$ cat src/rtl/vga_scanout_if.sv
// Framebuffer read port: the scanout issues rd_en/rd_addr, the memory answers
// with rd_data exactly one clk later.
interface vga_scanout_if;
  logic        rd_en;
  logic [16:0] rd_addr;
  logic [2:0]  rd_data;

  modport master (output rd_en, output rd_addr, input rd_data);
  modport slave  (input rd_en, input rd_addr, output rd_data);
endinterface

$ cat src/rtl/vga_scanout.sv
// Raster-order framebuffer reader with 2x pixel/line doubling driving a VGA DAC.
// Everything advances on a divide-by-2 pixel tick derived from the system clock.
module vga_scanout #(
  parameter int unsigned H_VISIBLE = 640,
  parameter int unsigned H_FRONT   = 16,
  parameter int unsigned H_SYNC    = 96,
  parameter int unsigned H_BACK    = 48,
  parameter int unsigned V_VISIBLE = 480,
  parameter int unsigned V_FRONT   = 10,
  parameter int unsigned V_SYNC    = 2,
  parameter int unsigned V_BACK    = 33
) (
  input  logic          clk,
  input  logic          rst,
  vga_scanout_if.master fb,
  output logic          frame_start,
  output logic [9:0]    VGA_R,
  output logic [9:0]    VGA_G,
  output logic [9:0]    VGA_B,
  output logic          VGA_HS,
  output logic          VGA_VS,
  output logic          VGA_BLANK,
  output logic          VGA_SYNC,
  output logic          VGA_CLK
);

  localparam int unsigned H_TOTAL = H_VISIBLE + H_FRONT + H_SYNC + H_BACK;
  localparam int unsigned V_TOTAL = V_VISIBLE + V_FRONT + V_SYNC + V_BACK;

  localparam logic [9:0] HLast   = 10'(H_TOTAL - 1);
  localparam logic [9:0] VLast   = 10'(V_TOTAL - 1);
  localparam logic [9:0] HVis    = 10'(H_VISIBLE);
  localparam logic [9:0] VVis    = 10'(V_VISIBLE);
  localparam logic [9:0] HsStart = 10'(H_VISIBLE + H_FRONT);
  localparam logic [9:0] HsStop  = 10'(H_VISIBLE + H_FRONT + H_SYNC);
  localparam logic [9:0] VsStart = 10'(V_VISIBLE + V_FRONT);
  localparam logic [9:0] VsStop  = 10'(V_VISIBLE + V_FRONT + V_SYNC);

  logic        pix_en_q, pix_en_d;
  logic [9:0]  h_cnt_q, h_cnt_d;
  logic [9:0]  v_cnt_q, v_cnt_d;
  logic        rd_en_q, rd_en_d;
  logic [16:0] rd_addr_q, rd_addr_d;
  logic        hs_s1_q, hs_s1_d;
  logic        vs_s1_q, vs_s1_d;
  logic        blank_s1_q, blank_s1_d;
  logic        hs_q, hs_d;
  logic        vs_q, vs_d;
  logic        blank_q, blank_d;
  logic [2:0]  colour_q, colour_d;
  logic        frame_start_q, frame_start_d;
  logic        vga_clk_q, vga_clk_d;

  logic        visible;
  logic [16:0] x_ext, y_ext, addr;

  assign visible = (h_cnt_q < HVis) && (v_cnt_q < VVis);
  assign x_ext   = 17'(h_cnt_q[9:1]);
  assign y_ext   = 17'(v_cnt_q[9:1]);
  // y*320 built from shifts: 320 = 256 + 64
  assign addr    = (y_ext << 8) + (y_ext << 6) + x_ext;

  always_comb begin
    pix_en_d      = ~pix_en_q;
    h_cnt_d       = h_cnt_q;
    v_cnt_d       = v_cnt_q;
    rd_en_d       = 1'b0;
    rd_addr_d     = rd_addr_q;
    hs_s1_d       = hs_s1_q;
    vs_s1_d       = vs_s1_q;
    blank_s1_d    = blank_s1_q;
    hs_d          = hs_q;
    vs_d          = vs_q;
    blank_d       = blank_q;
    colour_d      = colour_q;
    frame_start_d = 1'b0;
    // Low on tick clks so the DAC samples in the middle of each pixel
    vga_clk_d     = pix_en_q;

    if (pix_en_q) begin
      rd_en_d    = visible;
      rd_addr_d  = visible ? addr : '0;
      hs_s1_d    = !((h_cnt_q >= HsStart) && (h_cnt_q < HsStop));
      vs_s1_d    = !((v_cnt_q >= VsStart) && (v_cnt_q < VsStop));
      blank_s1_d = visible;

      // Second stage lines sync/blank up with the colour returned for the same pixel
      hs_d     = hs_s1_q;
      vs_d     = vs_s1_q;
      blank_d  = blank_s1_q;
      colour_d = blank_s1_q ? fb.rd_data : 3'b000;

      if (h_cnt_q == HLast) begin
        h_cnt_d = '0;
        if (v_cnt_q == VLast) begin
          v_cnt_d       = '0;
          frame_start_d = 1'b1;
        end else begin
          v_cnt_d = v_cnt_q + 10'd1;
        end
      end else begin
        h_cnt_d = h_cnt_q + 10'd1;
      end
    end
  end

  always_ff @(posedge clk) begin
    if (rst) begin
      pix_en_q      <= 1'b0;
      h_cnt_q       <= '0;
      v_cnt_q       <= '0;
      rd_en_q       <= 1'b0;
      rd_addr_q     <= '0;
      hs_s1_q       <= 1'b1;
      vs_s1_q       <= 1'b1;
      blank_s1_q    <= 1'b0;
      hs_q          <= 1'b1;
      vs_q          <= 1'b1;
      blank_q       <= 1'b0;
      colour_q      <= '0;
      frame_start_q <= 1'b0;
      vga_clk_q     <= 1'b0;
    end else begin
      pix_en_q      <= pix_en_d;
      h_cnt_q       <= h_cnt_d;
      v_cnt_q       <= v_cnt_d;
      rd_en_q       <= rd_en_d;
      rd_addr_q     <= rd_addr_d;
      hs_s1_q       <= hs_s1_d;
      vs_s1_q       <= vs_s1_d;
      blank_s1_q    <= blank_s1_d;
      hs_q          <= hs_d;
      vs_q          <= vs_d;
      blank_q       <= blank_d;
      colour_q      <= colour_d;
      frame_start_q <= frame_start_d;
      vga_clk_q     <= vga_clk_d;
    end
  end

  assign fb.rd_en    = rd_en_q;
  assign fb.rd_addr  = rd_addr_q;
  assign frame_start = frame_start_q;
  assign VGA_R       = {10{colour_q[2]}};
  assign VGA_G       = {10{colour_q[1]}};
  assign VGA_B       = {10{colour_q[0]}};
  assign VGA_HS      = hs_q;
  assign VGA_VS      = vs_q;
  assign VGA_BLANK   = blank_q;
  assign VGA_SYNC    = 1'b0;
  assign VGA_CLK     = vga_clk_q;

endmodule

$ cat src/flat_wrapper.sv
// flat-port wrapper written by rule: the top's interface ports become plain ports
module vga_scanout_flat 
#(
  parameter int unsigned H_VISIBLE = 640,
  parameter int unsigned H_FRONT   = 16,
  parameter int unsigned H_SYNC    = 96,
  parameter int unsigned H_BACK    = 48,
  parameter int unsigned V_VISIBLE = 480,
  parameter int unsigned V_FRONT   = 10,
  parameter int unsigned V_SYNC    = 2,
  parameter int unsigned V_BACK    = 33
)
  (clk, rst, frame_start, VGA_R, VGA_G, VGA_B, VGA_HS, VGA_VS, VGA_BLANK, VGA_SYNC, VGA_CLK, fb_rd_en, fb_rd_addr, fb_rd_data);
  vga_scanout_if fb_i ();
  input  logic clk;
  input  logic rst;
  output logic frame_start;
  output logic [9:0] VGA_R;
  output logic [9:0] VGA_G;
  output logic [9:0] VGA_B;
  output logic VGA_HS;
  output logic VGA_VS;
  output logic VGA_BLANK;
  output logic VGA_SYNC;
  output logic VGA_CLK;
  output wire logic [$bits(fb_i.rd_en)-1:0] fb_rd_en;
  output wire logic [$bits(fb_i.rd_addr)-1:0] fb_rd_addr;
  input wire logic [$bits(fb_i.rd_data)-1:0] fb_rd_data;
  assign fb_rd_en = fb_i.rd_en;
  assign fb_rd_addr = fb_i.rd_addr;
  assign fb_i.rd_data = fb_rd_data;
  vga_scanout #(.H_VISIBLE(H_VISIBLE), .H_FRONT(H_FRONT), .H_SYNC(H_SYNC), .H_BACK(H_BACK), .V_VISIBLE(V_VISIBLE), .V_FRONT(V_FRONT), .V_SYNC(V_SYNC), .V_BACK(V_BACK)) u_core (.clk(clk), .rst(rst), .fb(fb_i), .frame_start(frame_start), .VGA_R(VGA_R), .VGA_G(VGA_G), .VGA_B(VGA_B), .VGA_HS(VGA_HS), .VGA_VS(VGA_VS), .VGA_BLANK(VGA_BLANK), .VGA_SYNC(VGA_SYNC), .VGA_CLK(VGA_CLK));
endmodule
$ cat config.mk
export PLATFORM = ihp-sg13g2
export DESIGN_NAME = vga_scanout_flat
export DESIGN_NICKNAME = d
export VERILOG_FILES = /design/src/rtl/vga_scanout_if.sv /design/src/rtl/vga_scanout.sv /design/src/flat_wrapper.sv
export SDC_FILE = /design/constraint.sdc
export NUM_CORES = 1
export LEC_CHECK = 0
export BUFFER_PORTS_ARGS = -buffer_cell sg13g2_buf_2
export CORE_MARGIN = 35
export CORE_UTILIZATION = 52
export CTS_CLUSTER_DIAMETER = 40
export DETAILED_ROUTE_END_ITERATION = 6
export MAX_ROUTING_LAYER = Metal4
export PLACE_DENSITY = 0.79
export REMOVE_ABC_BUFFERS = 1
export SLEW_MARGIN = 10
export SYNTH_ARGS = -nofsm -noshare
export SYNTH_HDL_FRONTEND = slang
export SYNTH_SLANG_ARGS = --single-unit
$ cat constraint.sdc
create_clock -name clk -period 1.6 [get_ports clk]
set_input_delay 0.24 -clock clk [delete_from_list [all_inputs] [get_ports clk]]
set_output_delay 0.24 -clock clk [all_outputs]
set_load 0.02 [all_outputs]
* Word-level counts from Yosys, hierarchy flattened
Index checks and enable logic that the tools add are counted.
Storage, ports and cells: output and inout port bits 54, bits of input ports 5, register bits after elaboration 50, word-level logic and storage cells 41
Operators by class: reductions and logical operators 8, eq/ne operators 2, multiplexer cells 5, bitwise operators 2, add/sub/neg operators 4, $lt $le $gt $ge 6
Operators with widths (number):
- 10-bit by 1-bit adder with 10-bit output (second input constant) | 2
- 10-bit == test (second input constant) | 2
- 10-bit less-than comparator (second input constant) | 2
- 10-bit by 9-bit less-than comparator with 1-bit output (second input constant) | 2
- 10-bit 2-to-1 mux | 2
- 17-bit by 15-bit adder with 17-bit output | 1
- 17-bit by 9-bit adder with 17-bit output | 1
- 17-bit 2-to-1 mux | 1
- 10-bit greater-or-equal comparator (second input constant) | 1
- 10-bit by 9-bit greater-or-equal comparator with 1-bit output (second input constant) | 1
- 1-bit logical AND | 3
- 3-bit 2-to-1 mux | 1
- 3-bit OR reduction | 1
- 1-bit zero test | 2
- 1-bit inverter | 2
- 2-bit AND reduction | 1
- 2-bit OR reduction | 1
- 1-bit 2-to-1 mux | 1

* Depth between registers and ports, before layout
Gate-level depths: netlist of the first run.
depth after elaboration 3, depth in mapped cells 10, gate-level depth less buffers 8

* Worst setup path before layout of the first run
OpenSTA, ideal clock, no wires.
path type flip-flop to flip-flop, start point reg u_core.h_cnt_q[1], end point reg u_core.v_cnt_q[8], arrival time 1.392 ns, path slack 0.085 ns, setup time 0.122 ns, buffers on the path 1, cell stages (with the launch flop) 10, period minus slack after synthesis 1.515 ns, data required time 1.478 ns, cell sequence dfrbpq_1 and4_1 and3_1 and2_1 buf_2 and3_1 and4_1 nand4_1 xnor2_1 nor2_1
Between the ends: word-level cells in the longest chain between the ends 2
Ends and longest elaborated chain:
- start, declared | line vga_scanout.sv:40 | logic [9:0] h_cnt_q, h_cnt_d;
- start signal, assigned | line vga_scanout.sv:125 | h_cnt_q <= h_cnt_d;
- 10-bit == test | line vga_scanout.sv:93 | if (h_cnt_q == HLast) begin
- 2-bit AND reduction (no line)
- end signal, assigned | line vga_scanout.sv:126 | v_cnt_q <= v_cnt_d;
- end, declared | line vga_scanout.sv:41 | logic [9:0] v_cnt_q, v_cnt_d;
No other way between the ends. A chain may end at the register's enable or synchronous reset.

* Final worst setup path of the first run
start point reg u_core.h_cnt_q[8], end point reg u_core.rd_addr_q[14], in the netlist u_core.fb.rd_addr[14]
Between the ends: word-level cells in the longest chain between the ends 3, elaborated cells on any way between the ends 4, those cells by class 1 x add/sub; 1 x order compare; 1 x mux; 1 x reduce/logical
Ends and longest elaborated chain:
- parallel branches: the longest is 2 deep, another holds 17-bit by 9-bit adder with 17-bit output
- 17-bit 2-to-1 mux (*) | line vga_scanout.sv:82 | rd_addr_d = visible ? addr : '0;
- end signal, assigned | line vga_scanout.sv:128 | rd_addr_q <= rd_addr_d;
- end, declared | line vga_scanout.sv:43 | logic [16:0] rd_addr_q, rd_addr_d;
Every way passes the cells marked *.

==> impl_metrics.py, run 1 <==
metrics = {
    "sta": {
        "fmax_ghz": 0.640,
        "final_max_slew_viol_count": 0,
        "tns_ns": 0,
        "timing.final.crit_share_pct": 97.7,
        "tightest_slew_ns": 0.269,
        "fin_hold_ws_ns": 0.177,
        "post-route-min-period_ns": 1.56,
        "hold_violations": 0,
        "setup_viol": 0,
        "drv_fanout": 0,
        "finClkSkew_ns": 0.00720,
        "relSlewSlack_pct": 89.3,
        "rsz0062_at_grt": "true",
    },
    "final_layout": {
        "n_antenna_cell": 0,
        "fin_util_pct": 64.1,
        "final_cells": 500,
        "fillerInstances": 543,
        "syn_to_final_growth_pct": 15.7,
        "drive_gt1_share_pct": 15.6,
        "nNetsFinal": 501,
        "regArea_mm2": 0.00245,
        "multiInputGateArea_mm2": 0.00250,
    },
    "setup_path": {
        "cp_max_fo": 7,
        "max_stage_delay_ns": 0.26,
        "end_kind": "register",
        "cp_slowest_cell": "dfrbpq_1",
        "startpoint_type": "register",
        "worst-path-stages": 9,
        "path_cells": "a21o_1 > nand4_1 > a22oi_1 > o21ai_1 > buf_1 > a221oi_1 > a22oi_1 > xnor2_1 > o21ai_1",
        "reg2reg_depth": 9,
        "cp_data_arrival_time_ns": 1.67,
        "cp_top_family": "compound AO/OA/AOI/OAI gates",
        "worstPathRequired_ns": 1.71,
        "worstSetupPathType": "reg -> reg",
        "ff2ff_setup_slack_ns": 0.04,
        "crit_buf_inv": 1,
    },
    "place": {
        "dp_cells": 474,
        "dp_hpwl_mm": 9.10,
        "gp_congestion": 0.736,
        "numPortBuffers": 57,
    },
    "yosys": {
        "ys_seq_area_share_pct": 43.2,
        "syn_area_per_cell_um2": 15.1,
        "ys_seq_elements": 50,
        "yosys.area.top_type": "dfrbpq_1",
        "yosysUniqueCellTypes": 30,
        "netlist_area_mm2": 0.00568,
        "synth_top_area_share_pct": 43.2,
        "yosysWarningCount": 1,
        "synth_area_leaders": "dfrbpq_1, xnor2_1, buf_1, o21ai_1, nor2_1",
        "netlist_instances": 376,
    },
    "power": {
        "power.leakage_nw": 258,
        "power.density_mw_per_mm2": 348,
        "seqPwrFrac_pct": 74.0,
        "switchingPower_mw": 0.355,
        "sw_frac_of_total_pct": 15.5,
        "ir_drop_mv": 3.61,
        "power.internal_mw": 1.93,
        "combPwrFrac_pct": 4.2,
        "p_clk_share_pct": 21.9,
    },
    "floorplanning": {
        "coreArea_mm2": 0.0102,
        "initial_core_util_pct": 55.4,
        "die_y_um": 174,
        "die_width_um": 174,
        "tap_cells": 0,
        "fp-row-count": 26,
        "die-area_mm2": 0.0304,
        "ioPinCount": 59,
    },
    "cts": {
        "cts_tree": "done",
        "clkTransAtPathRegs_ns": 0.05,
        "htree_levels": 3,
        "holdBufCountCts": 0,
        "clk_latency_ns": 0.24,
        "cts-root-buf": "buf_4",
        "cts.sinks": 50,
        "cts_made_buffers": 9,
        "cts_buffer_depth": 2,
    },
    "routing": {
        "vias": 2747,
        "drt_iter0_markers": 109,
        "routed_wl_mm": 11.4,
        "vias_per_cell": 5.49,
        "detail-route-antenna-nets": 0,
        "drc_errors": 0,
        "wl_per_cell_um": 22.8,
        "dr.pass1.iters": 4,
    },
    "min_path": {
        "hold_class": "in -> reg",
        "whs_path_depth": 2,
    },
    "global_route": {
        "antenna_found_initial": 0,
        "grt_pass1_vias": 2776,
        "grt_usage_pct": 6.91,
        "grt_remaining_overflow": 0,
        "grt_pass1_wl_mm": 17.7,
        "grt_max_degree": 9,
    },
    "outcome": {
        "outcome": "complete, no violations",
    },
    "job": {
        "drv_cap": 0,
    },
}
[path summary, 6_finish.rpt]
check | start | to
setup / recovery | u_core.h_cnt_q[8]$_SDFFE_PP0P_ | u_core.fb.rd_addr[14]$_SDFFE_PP0P_
hold / removal | rst | u_core.v_cnt_q[4]$_SDFFE_PP0P_
setup reg to reg | u_core.h_cnt_q[8]$_SDFFE_PP0P_ | u_core.fb.rd_addr[14]$_SDFFE_PP0P_
hold reg to reg | u_core.fb.rd_addr[9]$_SDFFE_PP0P_ | u_core.fb.rd_addr[9]$_SDFFE_PP0P_
[routing by layer]
metal	GRT usage [%]	vias up	wire, um
Metal4	0	0	338
Metal2	11.7	1215	5650
Metal3	8.55	66	5430
Metal5	-	-	0
Metal1	-	1466	-
[layout make-up]
cell class	count	area share (%)
clock buffer	9	1.99
sequential	50	37.4
timing repair buffer	116	14.9
clock inverter	6	0.498
multi-input combinational	250	38.1
inverter	18	1.55
tie	51	5.64
[sequential cells by signal (all words and copies together), names as in the netlist]
name,cells
u_core.h_cnt_q,10
u_core.VGA_CLK,1
u_core.pix_en_q,1
u_core.frame_start,1
u_core.fb.rd_addr,17
u_core.VGA_BLANK,1
u_core.colour_q,3
u_core.v_cnt_q,10
u_core.blank_s1_q,1
u_core.hs_s1_q,1
u_core.VGA_VS,1
u_core.vs_s1_q,1
u_core.VGA_HS,1
u_core.fb.rd_en,1
[cell families (layout without fill, tap and decap cells)]
family,Yosys count,count (layout),synth area share (%)
AO/OA/AOI/OAI,69,69,12.2
XOR/XNOR,40,40,10.2
buffers and inverters,74,149,12.6
flip-flops,50,50,43.2
multiplexers,1,1,0.320
other,2,51,0.256
AND/OR/NAND/NOR,140,140,21.2
[placed cells by master (no fill, tap or decap), types with 3 or more instances in the layout]
| cell | count |
|---|---|
| buf_4 | 10 |
| nand2b_1 | 5 |
| buf_1 | 53 |
| buf_2 | 61 |
| xnor2_1 | 28 |
| tiehi | 50 |
| nor3_1 | 14 |
| inv_1 | 22 |
| o21ai_1 | 31 |
| xor2_1 | 12 |
| and2_1 | 5 |
| nand2_1 | 33 |
| nand4_1 | 11 |
| nand3_1 | 13 |
| a21o_1 | 5 |
| dfrbpq_2 | 3 |
| a221oi_1 | 3 |
| nor4_1 | 5 |
| dfrbpq_1 | 47 |
| nor2b_1 | 4 |
| nor2_1 | 38 |
| and3_1 | 5 |
| a21oi_1 | 11 |
| or2_1 | 3 |
| a22oi_1 | 19 |
[stage by stage]
stage / setup slack (ns) / power (mW) / area, um^2
finish: 0.0369 / 2.29 / 6560
global route: -0.0413 / 2.36 / 6560
CTS: 0.0157 / 2.30 / 6460
detailed placement: -0.0326 / 1.81 / 6290
global placement: 0.109 / 1.81 / 6290
floorplan: -0.105 / 1.76 / 5420
[power by group through the flow]
stage,combinational [mW],clock [mW],sequential (mW)
after floorplan,0.0317,0,1.73
after global placement,0.0927,0,1.71
after detailed placement,0.0934,0,1.72
after CTS,0.0945,0.520,1.69
after global routing,0.107,0.563,1.69
final,0.0953,0.500,1.69
[cell usage after synthesis, drive strengths merged]
library cell and instances:
nand2b 5, tielo 1, or3 1, o21ai 31, nand3 13, a21o 5, nand2 33, tiehi 1
mux2 1, dfrbpq 50, nor4 5, xor2 12, nand4 11, inv 18, a22oi 19, buf 56
and3 5, and4 2, a221oi 3, nor2 38, and2 6, nor3 14, nor2b 4, a21oi 11
or2 3, xnor2 28
[timing repair]
item	4_1_cts	5_1_grt
pin swaps	1	8
setup buffers	1	10
cloned	0	0
endpoints found under the setup margin	1	8
endpoints found under the hold margin	0	0
gates resized for setup	1	9
Power figures use the tool's default switching activity.
==> run 2: changes to the inputs <==
Settings changed: CORE_UTILIZATION 52 to 58, CTS_BUF_LIST from default to sg13g2_buf_4 sg13g2_buf_8, PLACE_DENSITY 0.79 to 0.83.
Clock period 1.6 ns to 1.81 ns, I/O delays scaled along.
==> run 2 against run 1 <==
Register-to-register slack better by 0.10 ns. Worst hold slack improved by 0.056 ns. Die area fell by 6.3%. Via count fell by 1.5%. Setup slack better by 0.10 ns. Core utilization increased by 4.4 points. Maximum frequency shrank 6.6%. Largest cell class unchanged. Highest routed layer unchanged.
==> impl_metrics.py, run 2 (synthesis results as in run 1) <==
metrics = {
    "outcome": {
        "outcome": "complete, no violations",
    },
    "floorplanning": {
        "ioPinCount": 59,
        "fp-row-count": 25,
        "tap_cells": 0,
        "die_width_um": 169,
        "die_y_um": 169,
        "coreArea_mm2": 0.00934,
        "initial_core_util_pct": 60.7,
        "die-area_mm2": 0.0285,
    },
    "power": {
        "combPwrFrac_pct": 4.1,
        "p_clk_share_pct": 22.0,
        "power.leakage_nw": 211,
        "power.internal_mw": 1.71,
        "ir_drop_mv": 5.78,
        "power.density_mw_per_mm2": 316,
        "sw_frac_of_total_pct": 15.7,
        "switchingPower_mw": 0.319,
        "seqPwrFrac_pct": 73.9,
    },
    "sta": {
        "drv_fanout": 0,
        "post-route-min-period_ns": 1.67,
        "fmax_ghz": 0.598,
        "tightest_slew_ns": 0.429,
        "rsz0062_at_grt": "false",
        "timing.final.crit_share_pct": 92.5,
        "finClkSkew_ns": 0.00399,
        "final_max_slew_viol_count": 0,
        "hold_violations": 0,
        "tns_ns": 0,
        "relSlewSlack_pct": 82.9,
        "setup_viol": 0,
    },
    "cts": {
        "holdBufCountCts": 0,
        "cts_resized": 0,
        "clk_latency_ns": 0.23,
        "clkTransAtPathRegs_ns": 0.05,
        "cts_tree": "done",
        "htree_levels": 3,
        "cts-root-buf": "buf_4",
        "cts_made_buffers": 9,
        "cts_buffer_depth": 2,
        "cts_setup_buffers": 0,
        "cts.sinks": 50,
    },
    "global_route": {
        "grt_usage_pct": 7.38,
        "grt_pass1_vias": 2632,
        "grt_max_degree": 9,
        "antenna_found_initial": 0,
        "grt_remaining_overflow": 0,
        "grt_pass1_wl_mm": 17.5,
    },
    "final_layout": {
        "fin_util_pct": 68.5,
        "regArea_mm2": 0.00245,
        "final_cell_mix": "buf_2, dfrbpq_1, tiehi",
        "fillerInstances": 472,
        "syn_to_final_growth_pct": 12.8,
        "nNetsFinal": 484,
        "final_common_cell": "buf_2",
        "multiInputGateArea_mm2": 0.00250,
        "final_area_mm2": 0.00640,
        "largest_register_ffs": 17,
        "n_antenna_cell": 0,
        "drive_gt1_share_pct": 14.1,
    },
    "setup_path": {
        "crit-reg2reg-launch": "u_core.h_cnt_q[9]$_SDFFE_PP0P_",
        "crit_end": "u_core.fb.rd_addr[14]$_SDFFE_PP0P_",
        "r2r-end": "u_core.fb.rd_addr[14]$_SDFFE_PP0P_",
        "worstSetupPathType": "reg -> reg",
        "ff2ff_setup_slack_ns": 0.14,
        "cp-startpoint": "u_core.h_cnt_q[9]$_SDFFE_PP0P_",
        "end_kind": "register",
        "cp_data_arrival_time_ns": 1.78,
        "cp_max_fo": 8,
        "startpoint_type": "register",
        "worstPathRequired_ns": 1.92,
        "reg2reg_depth": 8,
    },
    "routing": {
        "dr.pass1.iters": 4,
        "vias_per_cell": 5.60,
        "drt_iter0_markers": 176,
        "wl_per_cell_um": 24.0,
        "drc_errors": 0,
        "detail-route-antenna-nets": 0,
        "vias": 2707,
        "routed_wl_mm": 11.6,
    },
    "min_path": {
        "hold_class": "in -> reg",
    },
    "job": {
        "drv_cap": 0,
    },
    "place": {
        "placed_cell_area_mm2": 0.00623,
        "numPortBuffers": 57,
        "gp_congestion": 0.597,
        "dp_hpwl_mm": 9.39,
    },
}
[run 2: worst max-delay path, stage by stage, from the launching register on]
cell,delay (ns)
dfrbpq_1,0.31
xor2_1,0.21
nand4_1,0.18
a22oi_1,0.14
o21ai_1,0.19
a221oi_1,0.17
a22oi_1,0.13
xnor2_1,0.13
o21ai_1,0.09
[run 2: cell type report]
type	count	share of cell area, %
multi-input combinational	250	39.0
sequential	50	38.3
timing repair buffer	99	12.8
tie	51	5.78
clock buffer	9	2.04
inverter	18	1.59
clock inverter	6	0.510
[run 2: worst min-delay path by stage]
stage               cells after the start  slack (ns)                               start                                 end
finish                                  3        0.23                       fb_rd_data[0]     u_core.colour_q[0]$_SDFFE_PP0P_
global route                            3        0.22                       fb_rd_data[1]     u_core.colour_q[1]$_SDFFE_PP0P_
CTS                                     3        0.22                       fb_rd_data[0]     u_core.colour_q[0]$_SDFFE_PP0P_
detailed placement                      2        0.28  u_core.fb.rd_addr[12]$_SDFFE_PP0P_  u_core.fb.rd_addr[12]$_SDFFE_PP0P_
global placement                        2        0.27  u_core.fb.rd_addr[10]$_SDFFE_PP0P_  u_core.fb.rd_addr[10]$_SDFFE_PP0P_
floorplan                               2        0.27         u_core.hs_s1_q$_SDFFE_PP1P_         u_core.hs_s1_q$_SDFFE_PP1P_
[run 2: layer usage]
metal   wire, um  vias up  global-route usage [%]
Metal5         0        -                       -
Metal4       433        0                  0.0616
Metal3      4280       73                    7.09
Metal2      6870     1193                    15.1
Metal1         -     1441                       -
[run 2: power by group through the flow]
stage | sequential [mW] | combinational (mW) | clock [mW]
2_1_floorplan | 1.53 | 0.0280 | 0
3_3_place_gp | 1.52 | 0.0796 | 0
3_5_place_dp | 1.52 | 0.0814 | 0
4_1_cts | 1.50 | 0.0822 | 0.460
5_1_grt | 1.49 | 0.0924 | 0.499
6_report | 1.50 | 0.0834 | 0.445
[run 2: per-stage QoR]
stage	std cells	setup WS, ns	power [mW]	hold WS [ns]
floorplan	369	0.105	1.56	0.272
global placement	466	0.257	1.60	0.271
detailed placement	466	0.175	1.60	0.278
CTS	481	0.151	2.04	0.219
global route	483	0.0109	2.09	0.219
finish	483	0.137	2.02	0.232
==> run 3: changes to the inputs <==
Settings changed: CORE_MARGIN 35 to 20, CTS_BUF_LIST sg13g2_buf_4 sg13g2_buf_8 to sg13g2_buf_2 sg13g2_buf_4 sg13g2_buf_8.
==> run 3 against run 2 <==
Routed wire length decreased by 7.2%. Combinational power decreased by 3.4%. Clock power about the same. Power decreased by 0.23%. Via count increased by 1.6%. Largest cell class unchanged. Highest routed layer unchanged. Core utilization increased by 0.47 points.
==> impl_metrics.py, run 3 (synthesis results as in run 1) <==
metrics = {
    "min_path": {
        "hold_class": "in -> reg",
    },
    "power": {
        "ir_drop_mv": 3.59,
        "power.internal_mw": 1.71,
        "switchingPower_mw": 0.313,
        "seqPwrFrac_pct": 74.0,
        "power.leakage_nw": 206,
        "power.density_mw_per_mm2": 315,
        "p_clk_share_pct": 22.0,
        "combPwrFrac_pct": 4.0,
        "sw_frac_of_total_pct": 15.5,
    },
    "sta": {
        "drv_fanout": 0,
        "final_max_slew_viol_count": 0,
        "tightest_slew_ns": 0.285,
        "timing.final.crit_share_pct": 91.3,
        "post-route-min-period_ns": 1.65,
        "hold_violations": 0,
        "finClkSkew_ns": 0.00373,
        "fmax_ghz": 0.605,
        "setup_viol": 0,
        "fin_hold_ws_ns": 0.228,
        "tns_ns": 0,
        "relSlewSlack_pct": 88.6,
        "rsz0062_at_grt": "false",
    },
    "routing": {
        "vias_per_cell": 5.70,
        "wl_per_cell_um": 22.3,
        "routed_wl_mm": 10.8,
        "drt_iter0_markers": 236,
        "vias": 2751,
        "drc_errors": 0,
        "detail-route-antenna-nets": 0,
        "dr.pass1.iters": 4,
    },
    "place": {
        "gp_congestion": 0.598,
        "dp_hpwl_mm": 8.59,
        "numPortBuffers": 57,
    },
    "cts": {
        "cts_tree": "done",
        "cts-root-buf": "buf_4",
        "htree_levels": 3,
        "cts.sinks": 50,
        "cts_made_buffers": 9,
        "clk_latency_ns": 0.24,
        "holdBufCountCts": 0,
        "clkTransAtPathRegs_ns": 0.05,
        "cts_buffer_depth": 2,
    },
    "global_route": {
        "grt_usage_pct": 10.6,
        "grt_remaining_overflow": 0,
        "antenna_found_initial": 0,
        "grt_max_degree": 9,
        "grt_pass1_wl_mm": 16.8,
        "grt_pass1_vias": 2662,
    },
    "outcome": {
        "outcome": "complete, no violations",
    },
    "setup_path": {
        "cp_data_arrival_time_ns": 1.77,
        "worstPathRequired_ns": 1.93,
        "cp_max_fo": 8,
        "worstSetupPathType": "reg -> reg",
        "startpoint_type": "register",
        "end_kind": "register",
    },
    "job": {
        "drv_cap": 0,
    },
    "final_layout": {
        "drive_gt1_share_pct": 14.9,
        "n_antenna_cell": 0,
        "largest_register_ffs": 17,
        "final_common_cell": "buf_2",
        "syn_to_final_growth_pct": 13.0,
        "final_cell_mix": "buf_2, dfrbpq_1, tiehi",
        "nNetsFinal": 484,
    },
    "floorplanning": {
        "die_y_um": 139,
        "ioPinCount": 59,
        "initial_core_util_pct": 61.0,
        "die_width_um": 139,
        "die-area_mm2": 0.0193,
        "coreArea_mm2": 0.00930,
        "fp-row-count": 25,
        "tap_cells": 0,
    },
}
## run 3: cell types whose count changed in the layout (fill, tap and decap cells not counted)
cell,before,now
buf_2,57,60
buf_1,42,38
buf_4,9,10
## run 3: area by class of cell
cell class | count | area [um^2]
clock buffers | 9 | 131
clock inverters | 6 | 32.7
fillers | 480 | 2880
inverters | 18 | 102
multi-input cells | 250 | 2500
flip-flops and latches | 50 | 2450
tie cells | 51 | 370
repair buffers | 99 | 835
## run 3: through the flow
step | instance area (um^2) | std cells | power [mW] | utilization [%] | setup WS [ns]
2_1_floorplan | 5420 | 369 | 1.56 | - | 0.105
3_3_place_gp | 6220 | 464 | 1.59 | 66.9 | 0.226
3_5_place_dp | 6220 | 464 | 1.60 | 66.9 | 0.0846
4_1_cts | 6380 | 479 | 2.03 | 68.6 | 0.0430
5_1_grt | 6420 | 483 | 2.08 | 69.0 | 0.0254
6_report | 6420 | 483 | 2.02 | 69.0 | 0.157
## run 3: critical path, stage by stage, from the launching register on
cell      delay, ns
dfrbpq_1       0.23
buf_2          0.14
buf_2          0.14
nor3_1         0.07
o21ai_1        0.11
nand3_1        0.12
buf_1          0.13
a22oi_1        0.09
nand4_1        0.13
a22oi_1        0.17
xnor2_1        0.13
o21ai_1        0.07
## run 3: final timing paths
kind         slack [ns]  depth (start not counted)                                  to                               start
max reg2reg        0.16                         11  u_core.fb.rd_addr[14]$_SDFFE_PP0P_      u_core.v_cnt_q[3]$_SDFFE_PP0P_
max                0.16                         11  u_core.fb.rd_addr[14]$_SDFFE_PP0P_      u_core.v_cnt_q[3]$_SDFFE_PP0P_
min                0.23                          3     u_core.colour_q[2]$_SDFFE_PP0P_                       fb_rd_data[2]
min reg2reg        0.29                          2  u_core.fb.rd_addr[15]$_SDFFE_PP0P_  u_core.fb.rd_addr[15]$_SDFFE_PP0P_
## run 3: layer usage
layer	global-route usage (%)	routed length, um
Metal2	21.9	6160
Metal4	0.216	595
Metal5	-	0
Metal3	9.87	3990
## run 3: power by group through the flow
stage                     clock network [mW]  registers (mW)  logic [mW]
after floorplan                            0            1.53      0.0280
after global placement                     0            1.52      0.0784
after detailed placement                   0            1.52      0.0793
after CTS                              0.459            1.49      0.0796
after global routing                   0.502            1.49      0.0895
final                                  0.444            1.50      0.0806
## run 3: timing repair
action | CTS | global route
endpoints found under the setup margin | 0 | 3
setup buffers | 0 | 4
gates resized for setup | 0 | 2
